## src/rtl/ram32x8_pkg.sv

```systemverilog
// Shared types and defaults for the 32x8 distributed-RAM controller.
package ram32x8_pkg;

    localparam int unsigned AW_DEF = 5;
    localparam int unsigned DW_DEF = 8;

    typedef enum logic [1:0] {
        OP_RD   = 2'b00,
        OP_WR   = 2'b01,
        OP_FILL = 2'b10,
        OP_NOP  = 2'b11
    } op_t;

    typedef enum logic [2:0] {
        IDLE,
        RD,
        WR_SETUP,
        WR_PULSE,
        WR_HOLD,
        FILL_SETUP,
        FILL_PULSE,
        FILL_HOLD
    } state_t;

    typedef enum logic [1:0] {
        SEQ_IDLE,
        SEQ_SETUP,
        SEQ_PULSE,
        SEQ_HOLD
    } seq_t;

endpackage

```

## src/rtl/ram32x8_wr_seq.sv

```systemverilog
// Three-phase setup/pulse/hold write-enable sequencer for level-sensitive RAM cells.
// A start in IDLE or HOLD begins a new word; ram_we is high only during PULSE.
module ram32x8_wr_seq
    import ram32x8_pkg::*;
(
    input  logic clk,
    input  logic rst,
    input  logic start,
    output logic ram_we
);

    seq_t phase;
    seq_t phase_nxt;

    // Phase advance: SETUP and PULSE last exactly one cycle each.
    always_comb begin
        phase_nxt = phase;
        case (phase)
            SEQ_IDLE:  phase_nxt = start ? SEQ_SETUP : SEQ_IDLE;
            SEQ_SETUP: phase_nxt = SEQ_PULSE;
            SEQ_PULSE: phase_nxt = SEQ_HOLD;
            SEQ_HOLD:  phase_nxt = start ? SEQ_SETUP : SEQ_IDLE;
            default:   phase_nxt = SEQ_IDLE;
        endcase
    end

    // ram_we comes straight from a flop so it cannot glitch; reset drops it at once.
    always_ff @(posedge clk or posedge rst) begin
        if (rst) begin
            phase  <= SEQ_IDLE;
            ram_we <= 1'b0;
        end else begin
            phase  <= phase_nxt;
            ram_we <= (phase_nxt == SEQ_PULSE);
        end
    end

endmodule

```

## src/rtl/ram32x8_ctrl.sv

```systemverilog
// Host-facing controller for a 32x8 distributed RAM: handshake, read capture,
// single writes and whole-array fill using the shared write sequencer.
module ram32x8_ctrl
    import ram32x8_pkg::*;
#(
    parameter int unsigned AW = AW_DEF,
    parameter int unsigned DW = DW_DEF
) (
    input  logic          clk,
    input  logic          rst,
    input  logic          req_valid,
    output logic          req_ready,
    input  logic [1:0]    req_op,
    input  logic [AW-1:0] req_addr,
    input  logic [DW-1:0] req_data,
    output logic          rsp_valid,
    output logic [DW-1:0] rsp_data,
    output logic          busy,
    output logic          ram_we,
    output logic [AW-1:0] ram_a,
    output logic [DW-1:0] ram_d,
    input  logic [DW-1:0] ram_o
);

    state_t        state;
    state_t        state_nxt;
    logic [AW-1:0] a_nxt;
    logic [DW-1:0] d_nxt;
    logic          rsp_valid_nxt;
    logic [DW-1:0] rsp_data_nxt;
    logic          seq_start;

    assign req_ready = (state == IDLE);
    assign busy      = (state != IDLE);

    // Next state plus next values for every registered RAM/response output.
    always_comb begin
        state_nxt     = state;
        a_nxt         = ram_a;
        d_nxt         = ram_d;
        rsp_valid_nxt = 1'b0;
        rsp_data_nxt  = rsp_data;
        seq_start     = 1'b0;
        case (state)
            IDLE: begin
                if (req_valid) begin
                    case (op_t'(req_op))
                        OP_RD: begin
                            a_nxt     = req_addr;
                            state_nxt = RD;
                        end
                        OP_WR: begin
                            a_nxt     = req_addr;
                            d_nxt     = req_data;
                            seq_start = 1'b1;
                            state_nxt = WR_SETUP;
                        end
                        OP_FILL: begin
                            a_nxt     = '0;
                            d_nxt     = req_data;
                            seq_start = 1'b1;
                            state_nxt = FILL_SETUP;
                        end
                        default: state_nxt = IDLE;
                    endcase
                end
            end
            RD: begin
                rsp_valid_nxt = 1'b1;
                rsp_data_nxt  = ram_o;
                state_nxt     = IDLE;
            end
            WR_SETUP:   state_nxt = WR_PULSE;
            WR_PULSE:   state_nxt = WR_HOLD;
            WR_HOLD:    state_nxt = IDLE;
            FILL_SETUP: state_nxt = FILL_PULSE;
            FILL_PULSE: state_nxt = FILL_HOLD;
            FILL_HOLD: begin
                if (ram_a == '1) begin
                    rsp_valid_nxt = 1'b1;
                    rsp_data_nxt  = ram_d;
                    state_nxt     = IDLE;
                end else begin
                    a_nxt     = ram_a + AW'(1);
                    seq_start = 1'b1;
                    state_nxt = FILL_SETUP;
                end
            end
            default: state_nxt = IDLE;
        endcase
    end

    // State, RAM address/data and response registers.
    always_ff @(posedge clk or posedge rst) begin
        if (rst) begin
            state     <= IDLE;
            ram_a     <= '0;
            ram_d     <= '0;
            rsp_valid <= 1'b0;
            rsp_data  <= '0;
        end else begin
            state     <= state_nxt;
            ram_a     <= a_nxt;
            ram_d     <= d_nxt;
            rsp_valid <= rsp_valid_nxt;
            rsp_data  <= rsp_data_nxt;
        end
    end

    ram32x8_wr_seq u_wr_seq (
        .clk    (clk),
        .rst    (rst),
        .start  (seq_start),
        .ram_we (ram_we)
    );

endmodule

```

## config.mk

```make
export PLATFORM = asap7
export DESIGN_NAME = ram32x8_ctrl
export DESIGN_NICKNAME = d
export VERILOG_FILES = /design/src/rtl/ram32x8_pkg.sv /design/src/rtl/ram32x8_wr_seq.sv /design/src/rtl/ram32x8_ctrl.sv
export SDC_FILE = /design/constraint.sdc
export NUM_CORES = 1
export LEC_CHECK = 0
export ABC_CLOCK_PERIOD_IN_PS = 290
export BUFFER_PORTS_ARGS = -buffer_cell BUFx2_ASAP7_75t_R
export CAP_MARGIN = 10
export CORE_MARGIN = 1
export CORE_UTILIZATION = 48
export CORNER = TC
export DETAILED_ROUTE_END_ITERATION = 7
export GPL_TIMING_DRIVEN = 0
export PLACE_DENSITY = 0.75
export SYNTH_ARGS = -nofsm -noshare
export SYNTH_HDL_FRONTEND = slang
export SYNTH_SLANG_ARGS = --single-unit
export TNS_END_PERCENT = 20
```

## constraint.sdc

```tcl
# times in ps, capacitances in fF
create_clock -name clk -period 290 [get_ports clk]
set_input_delay 43.5 -clock clk [delete_from_list [all_inputs] [get_ports clk]]
set_output_delay 43.5 -clock clk [all_outputs]
set_load 2 [all_outputs]
```

==> out/metrics.cfg, run 1 <==
[status]
status=completed

[setup_path]
rrSetupSlack_ps=21
crit_chain=OR5x1, NAND2x1, AO221x2, AO22x2
path_max_fanout=7
critPathKind=register to register
worstPathArrival_ps=309
start_kind=register
cpPeakStageDelay_ps=92
worstSetupEndpointType=register
cpMaxStageDelayCell=DFFASRHQNx1
required_ps=330

[cells_and_area]
drive_gt1_frac=0.386
areaGrowthSynthToFinish_pct=28.8
fin_nets=268
antenna-diode-count=0

[global_route]
grt_pass1_vias=1621
grt_max_degree=29
grt_usage=0.0723
gr-total-overflow=0
grt_pass1_wl_um=739

[die]
coreArea_um2=46.7
pin_count=51
die_w_um=8.96
dieArea_um2=80.2
die_h_um=8.96
start_util=0.498
rows=25

[sta]
grt_setup_unrepaired=false
fin_crit_ps=269
maxSlewHeadroom=0.270
hold_viol=0
fin_crit_sh=0.926
finClkSkew_ps=5.61
setup_viol=0
setup_ws_ps=21.4
tns_ps=0
fmax_ghz=3.72
drv_slew=0
worst_slew_pin_slew_ps=234

[clock_network]
cts_resized=0
clk_pin_slew_ps=46
cts.path.max_buffers=2
cts_root_buffer=BUFx2
ctsHoldBuffers=0
cts_tree=done
post-cts-setup-buffers=0
htree_levels=1
clock_sinks=28
insertion_delay_ps=52
cts_buffers=3

[drt]
vias_per_cell=5.71
first_iter_violations=24
drc=0
wl_per_cell_um=1.48
wirelength_um=430
drt-pass1-iter-count=3
vias=1662
ant_nets=0

[placement]
place_congestion=0.523
place_ws_ps=25.7
port_buffers=50
place_hpwl_um=342

[power]
leakage_nw=20.3
p_comb_frac=0.524
power.density_nw_per_um2=20400
p_seq_frac=0.386
p_switching_mw=0.241
swShare=0.395
power.share.clock=0.090
max-vdd-ir-drop_mv=4.05
power.internal_mw=0.370

[logic_synthesis]
syn_area_per_cell_um2=0.145
synth-compound-area-share=0.239
synth_xor_area_frac=0.0138
synthCells=160
ys_seq_area_frac=0.457
synth_fa_ha_area_frac=0.0113
yosysWarningCount=1
synth_seq_cells=28
ys_types=35
synthesis.area_um2=23.2
synth_comb_area_leader=compound AO/OA/AOI/OAI gates
synth-simple-area-share=0.158

[min_path]
holdCritPathClass=input port to register

[flow_run]
max_cap_viol_count=0

[kinds of logic after synthesis]
kind of cell / Yosys count
other: 1
AO/OA/AOI/OAI: 46
adder cells (fa/ha/maj): 2
flip-flops: 28
buffers and inverters: 43
XOR/XNOR: 2
AND/OR/NAND/NOR: 38
[placed cells by master, fill, tap and decap left out]
cell / count
AND2x2: 1
AND4x1: 3
AO21x1: 3
AO221x1: 3
AO221x2: 1
AO22x1: 2
AO22x2: 1
AO32x1: 3
AOI21x1: 8
AOI221x1: 1
AOI22x1: 2
BUFx12f: 1
BUFx2: 54
BUFx3: 2
BUFx4f: 4
BUFx6f: 1
BUFx8: 1
DFFASRHQNx1: 28
INVx1: 33
INVx11: 1
MAJx2: 2
NAND2x1: 23
NAND3x2: 1
NOR2x1: 4
NOR3x1: 1
OA211x2: 8
OA21x2: 10
OA22x2: 2
OAI21x1: 1
OAI22x1: 1
OR2x2: 1
OR3x1: 3
OR5x1: 1
TIEHIx1: 28
XNOR2x2: 1
XOR2x2: 1
[stage by stage]
| step | utilization | hold WS (ps) | cell area (µm²) | instances | total power [mW] |
|---|---|---|---|---|---|
| 3_3_place_gp | 0.633 | 58.0 | 29.5 | 287 | 0.559 |
| 4_1_cts | 0.641 | 3.35 | 29.9 | 291 | 0.615 |
| 6_report | 0.641 | 4.26 | 29.9 | 291 | 0.611 |
| 2_1_floorplan | - | 53.0 | 24.4 | 187 | 0.479 |
| 5_1_grt | 0.641 | 1.27 | 29.9 | 291 | 0.637 |
| 3_5_place_dp | 0.633 | 58.4 | 29.5 | 287 | 0.563 |
[layout make-up]
type                            instances  area [µm²]
Fill cell                             273        16.8
Sequential cell                        28        10.6
Multi-Input combinational cell         88        9.81
Timing Repair Buffer                   50        3.65
Inverter                               34        1.63
Tap cell                               50        1.46
Tie cell                               28        1.22
Buffer                                  9        1.12
Clock buffer                            4       0.394
[sequential cells by signal, summed over array words and instances (netlist names)]
| name | flops |
|---|---|
| u_wr_seq.ram_we | 1 |
| rsp_data | 8 |
| ram_a | 5 |
| rsp_valid | 1 |
| ram_d | 8 |
| state | 3 |
| u_wr_seq.phase | 2 |
[final timing paths]
| kind | startpoint | depth (start not counted) | endpoint |
|---|---|---|---|
| max reg2reg | ram_a[0] | 4 | ram_a[1] |
| min reg2reg | rsp_data[2] | 1 | rsp_data[2] |
| min in group asynchronous | rst | 2 | rsp_valid |
| min | req_data[5] | 2 | ram_d[5] |
| max | ram_a[0] | 4 | ram_a[1] |
| max in group asynchronous | rst | 2 | state[2] |
[critical path: cells and delay by family, from the launching register on]
| kind | cells | cell delay [ps] |
|---|---|---|
| and+or+nand+nor | 2 | 102 |
| DFF | 1 | 92 |
| AOI/OAI and AO/OA | 2 | 63 |
[power by group through the flow]
stage                     registers (mW)  clock network (mW)  logic [mW]
after floorplan                    0.234                   0       0.245
after global placement             0.240                   0       0.319
after detailed placement           0.241                   0       0.322
after CTS                          0.236              0.0563       0.323
after global routing               0.241              0.0588       0.337
final                              0.236              0.0550       0.320
[layer usage]
metal  wire length [µm]  share of wire  global-route usage  up-vias
M1                    -              -                   -      662
M2                  171           0.40               0.170      882
M3                  196           0.46               0.131       86
M4                   35          0.081              0.0257       32
M5                   25          0.058              0.0297        0
M6                    0              0                   0        0
M7                    0              0                   0        -
[synth_stat cells (all sizes together)]
cell,instances,area share
NOR2,4,0.015
AO221,4,0.026
AOI221,1,0.0088
AOI21,8,0.040
TIEHI,1,0.0019
OA22,2,0.013
BUF,9,0.048
INV,34,0.070
OAI22,1,0.0063
XOR2,1,0.0069
OAI21,1,0.0050
AND2,1,0.0038
AOI22,2,0.013
AND4,3,0.013
NOR3,1,0.0069
AO21,3,0.011
NAND3,1,0.013
AO22,3,0.018
XNOR2,1,0.0069
OA211,8,0.040
AO32,3,0.015
MAJ,2,0.011
NAND2,23,0.087
OR2,1,0.0038
DFFASRHQN,28,0.46
OA21,10,0.044
OR5,1,0.0050
OR3,3,0.011
No activity file was read; power rests on OpenSTA's default activity.
==> run 2: changes to the inputs <==
--- a/config.mk
+++ b/config.mk
@@ -9,11 +9,11 @@
 export BUFFER_PORTS_ARGS = -buffer_cell BUFx2_ASAP7_75t_R
 export CAP_MARGIN = 10
 export CORE_MARGIN = 1
-export CORE_UTILIZATION = 48
+export CORE_UTILIZATION = 50
 export CORNER = TC
 export DETAILED_ROUTE_END_ITERATION = 7
 export GPL_TIMING_DRIVEN = 0
-export PLACE_DENSITY = 0.75
+export PLACE_DENSITY = 0.83
 export SYNTH_ARGS = -nofsm -noshare
 export SYNTH_HDL_FRONTEND = slang
 export SYNTH_SLANG_ARGS = --single-unit
==> run 2 against run 1 <==
  * Setup slack worse by 0.095 ps
  * Critical path depth stayed put
  * Clock power is 2% higher
  * Core utilization is 4.1 points higher
  * First-iteration DRC count is 29% lower
  * Sequential share of layout area is 0.069 points higher
  * Clock skew is 1.7 ps lower
  * Final cell count is 0.69% lower
  * Global-route usage hardly changed
  * Combinational power hardly changed
  * Count of clock-buffer cells in the layout stayed put
  * Sequential power hardly changed
  * Critical endpoint unchanged
  * Largest power group unchanged
==> out/metrics.cfg, run 2 (synthesis gave the netlist of run 1 again) <==
[clock_network]
htree_levels=1
ctsHoldBuffers=0
cts_resized=0
cts_buffers=3
post-cts-setup-buffers=0
cts_tree=done
cts_root_buffer=BUFx2
clk_pin_slew_ps=48
cts.path.max_buffers=2
insertion_delay_ps=52
clock_sinks=28

[global_route]
grt_pass1_wl_um=719
grt_usage=0.0721
grt_pass1_vias=1614
gr-total-overflow=0
grt_max_degree=29

[min_path]
holdCritPathClass=input port to register
min_to=ram_d[3]
hp-start=req_data[3]
min_path_cells=2

[cells_and_area]
top_regs=ram_d x8, rsp_data x8, ram_a x5
multiInputGateArea_um2=9.81
areaGrowthSynthToFinish_pct=28.5
register_area_um2=10.6
antenna-diode-count=0
drive_gt1_frac=0.386
nFillCells=246
fin_nets=268
fin_util=0.682
final_common_cell=BUFx2
layout_common_cells=BUFx2, INVx1, DFFASRHQNx1, TIEHIx1, NAND2x1

[drt]
wirelength_um=434
ant_nets=0
vias=1696
wl_m3_um=207
vias_per_cell=5.87
wl_per_cell_um=1.50
wl_m4_um=35
drc=0
first_iter_violations=17
detail_route.wirelength.m2_um=156
drt-pass1-iter-count=3

[die]
die_h_um=8.82
dieArea_um2=77.7
pin_count=51
start_util=0.531
coreArea_um2=43.7
die_w_um=8.82
rows=24

[setup_path]
r2r-end=ram_a[1]
r2r-start=ram_a[0]
start_kind=register
critPathKind=register to register
worstPathArrival_ps=310
rrSetupSlack_ps=21
r2r_cells=4
worstSetupEndpointType=register
required_ps=331
path_max_fanout=7

[sta]
worst_slew_pin_slew_ps=239
fin_crit_ps=269
fmax_ghz=3.72
finClkSkew_ps=3.91
hold_viol=0
grt_setup_unrepaired=false
tns_ps=0
fin_crit_sh=0.927
timing.hold.ws_ps=2.96
maxSlewHeadroom=0.254
drv_slew=0
setup_viol=0

[power]
p_seq_frac=0.386
power.internal_mw=0.370
p_switching_mw=0.244
power.share.clock=0.091
swShare=0.398
p_comb_frac=0.523
max-vdd-ir-drop_mv=3.89
leakage_nw=20.3
power.density_nw_per_um2=20600

[placement]
place_hpwl_um=349
port_buffers=50
place_congestion=0.507

[flow_run]
max_cap_viol_count=0

[status]
status=completed

[run 2: area by class of cell]
| cell class | instances | area share |
|---|---|---|
| plain buffers | 9 | 0.0376 |
| clock buffers | 4 | 0.0132 |
| inverters | 34 | 0.0547 |
| multi-input cells | 88 | 0.329 |
| flip-flops and latches | 28 | 0.356 |
| well taps | 48 | 0.0469 |
| tie cells | 28 | 0.0410 |
| repair buffers | 50 | 0.122 |
[run 2: stage by stage]
step	cells	worst slack (ps)	total power, mW	area [µm²]
CTS	289	23.5	0.617	29.8
detailed placement	285	26.7	0.564	29.5
global route	289	17.4	0.637	29.8
finish	289	21.3	0.614	29.8
floorplan	187	43.9	0.479	24.4
global placement	285	30.4	0.559	29.5
[run 2: worst max-delay path: stages (launching register included)]
cell         delay (ps)
DFFASRHQNx1          93
OR5x1                64
NAND2x1              36
AO221x2              42
AO22x2               21
[run 2: power groups by stage]
| stage | clock, mW | combinational (mW) | sequential (mW) |
|---|---|---|---|
| global route | 0.0591 | 0.337 | 0.241 |
| global placement | 0 | 0.318 | 0.240 |
| detailed placement | 0 | 0.323 | 0.242 |
| CTS | 0.0565 | 0.323 | 0.237 |
| finish | 0.0561 | 0.321 | 0.237 |
| floorplan | 0 | 0.245 | 0.234 |
[run 2: metal layers]
metal,track usage,vias up,share of wire
M2,0.158,895,0.36
M5,0.0395,0,0.078
M4,0.0181,38,0.081
M7,0,-,0
M3,0.139,101,0.48
M1,-,662,-
M6,0,0,0
[run 2: how the worst max path moves through the flow]
stage	to	slack, ps	cells after the start	startpoint
after detailed placement	ram_a[2]	27	4	ram_a[0]
after floorplan	ram_a[1]	44	4	ram_a[0]
after global placement	ram_a[1]	30	4	ram_a[0]
after global routing	ram_a[1]	17	4	ram_a[0]
after CTS	ram_a[2]	23	4	ram_a[0]
final	ram_a[1]	21	4	ram_a[0]
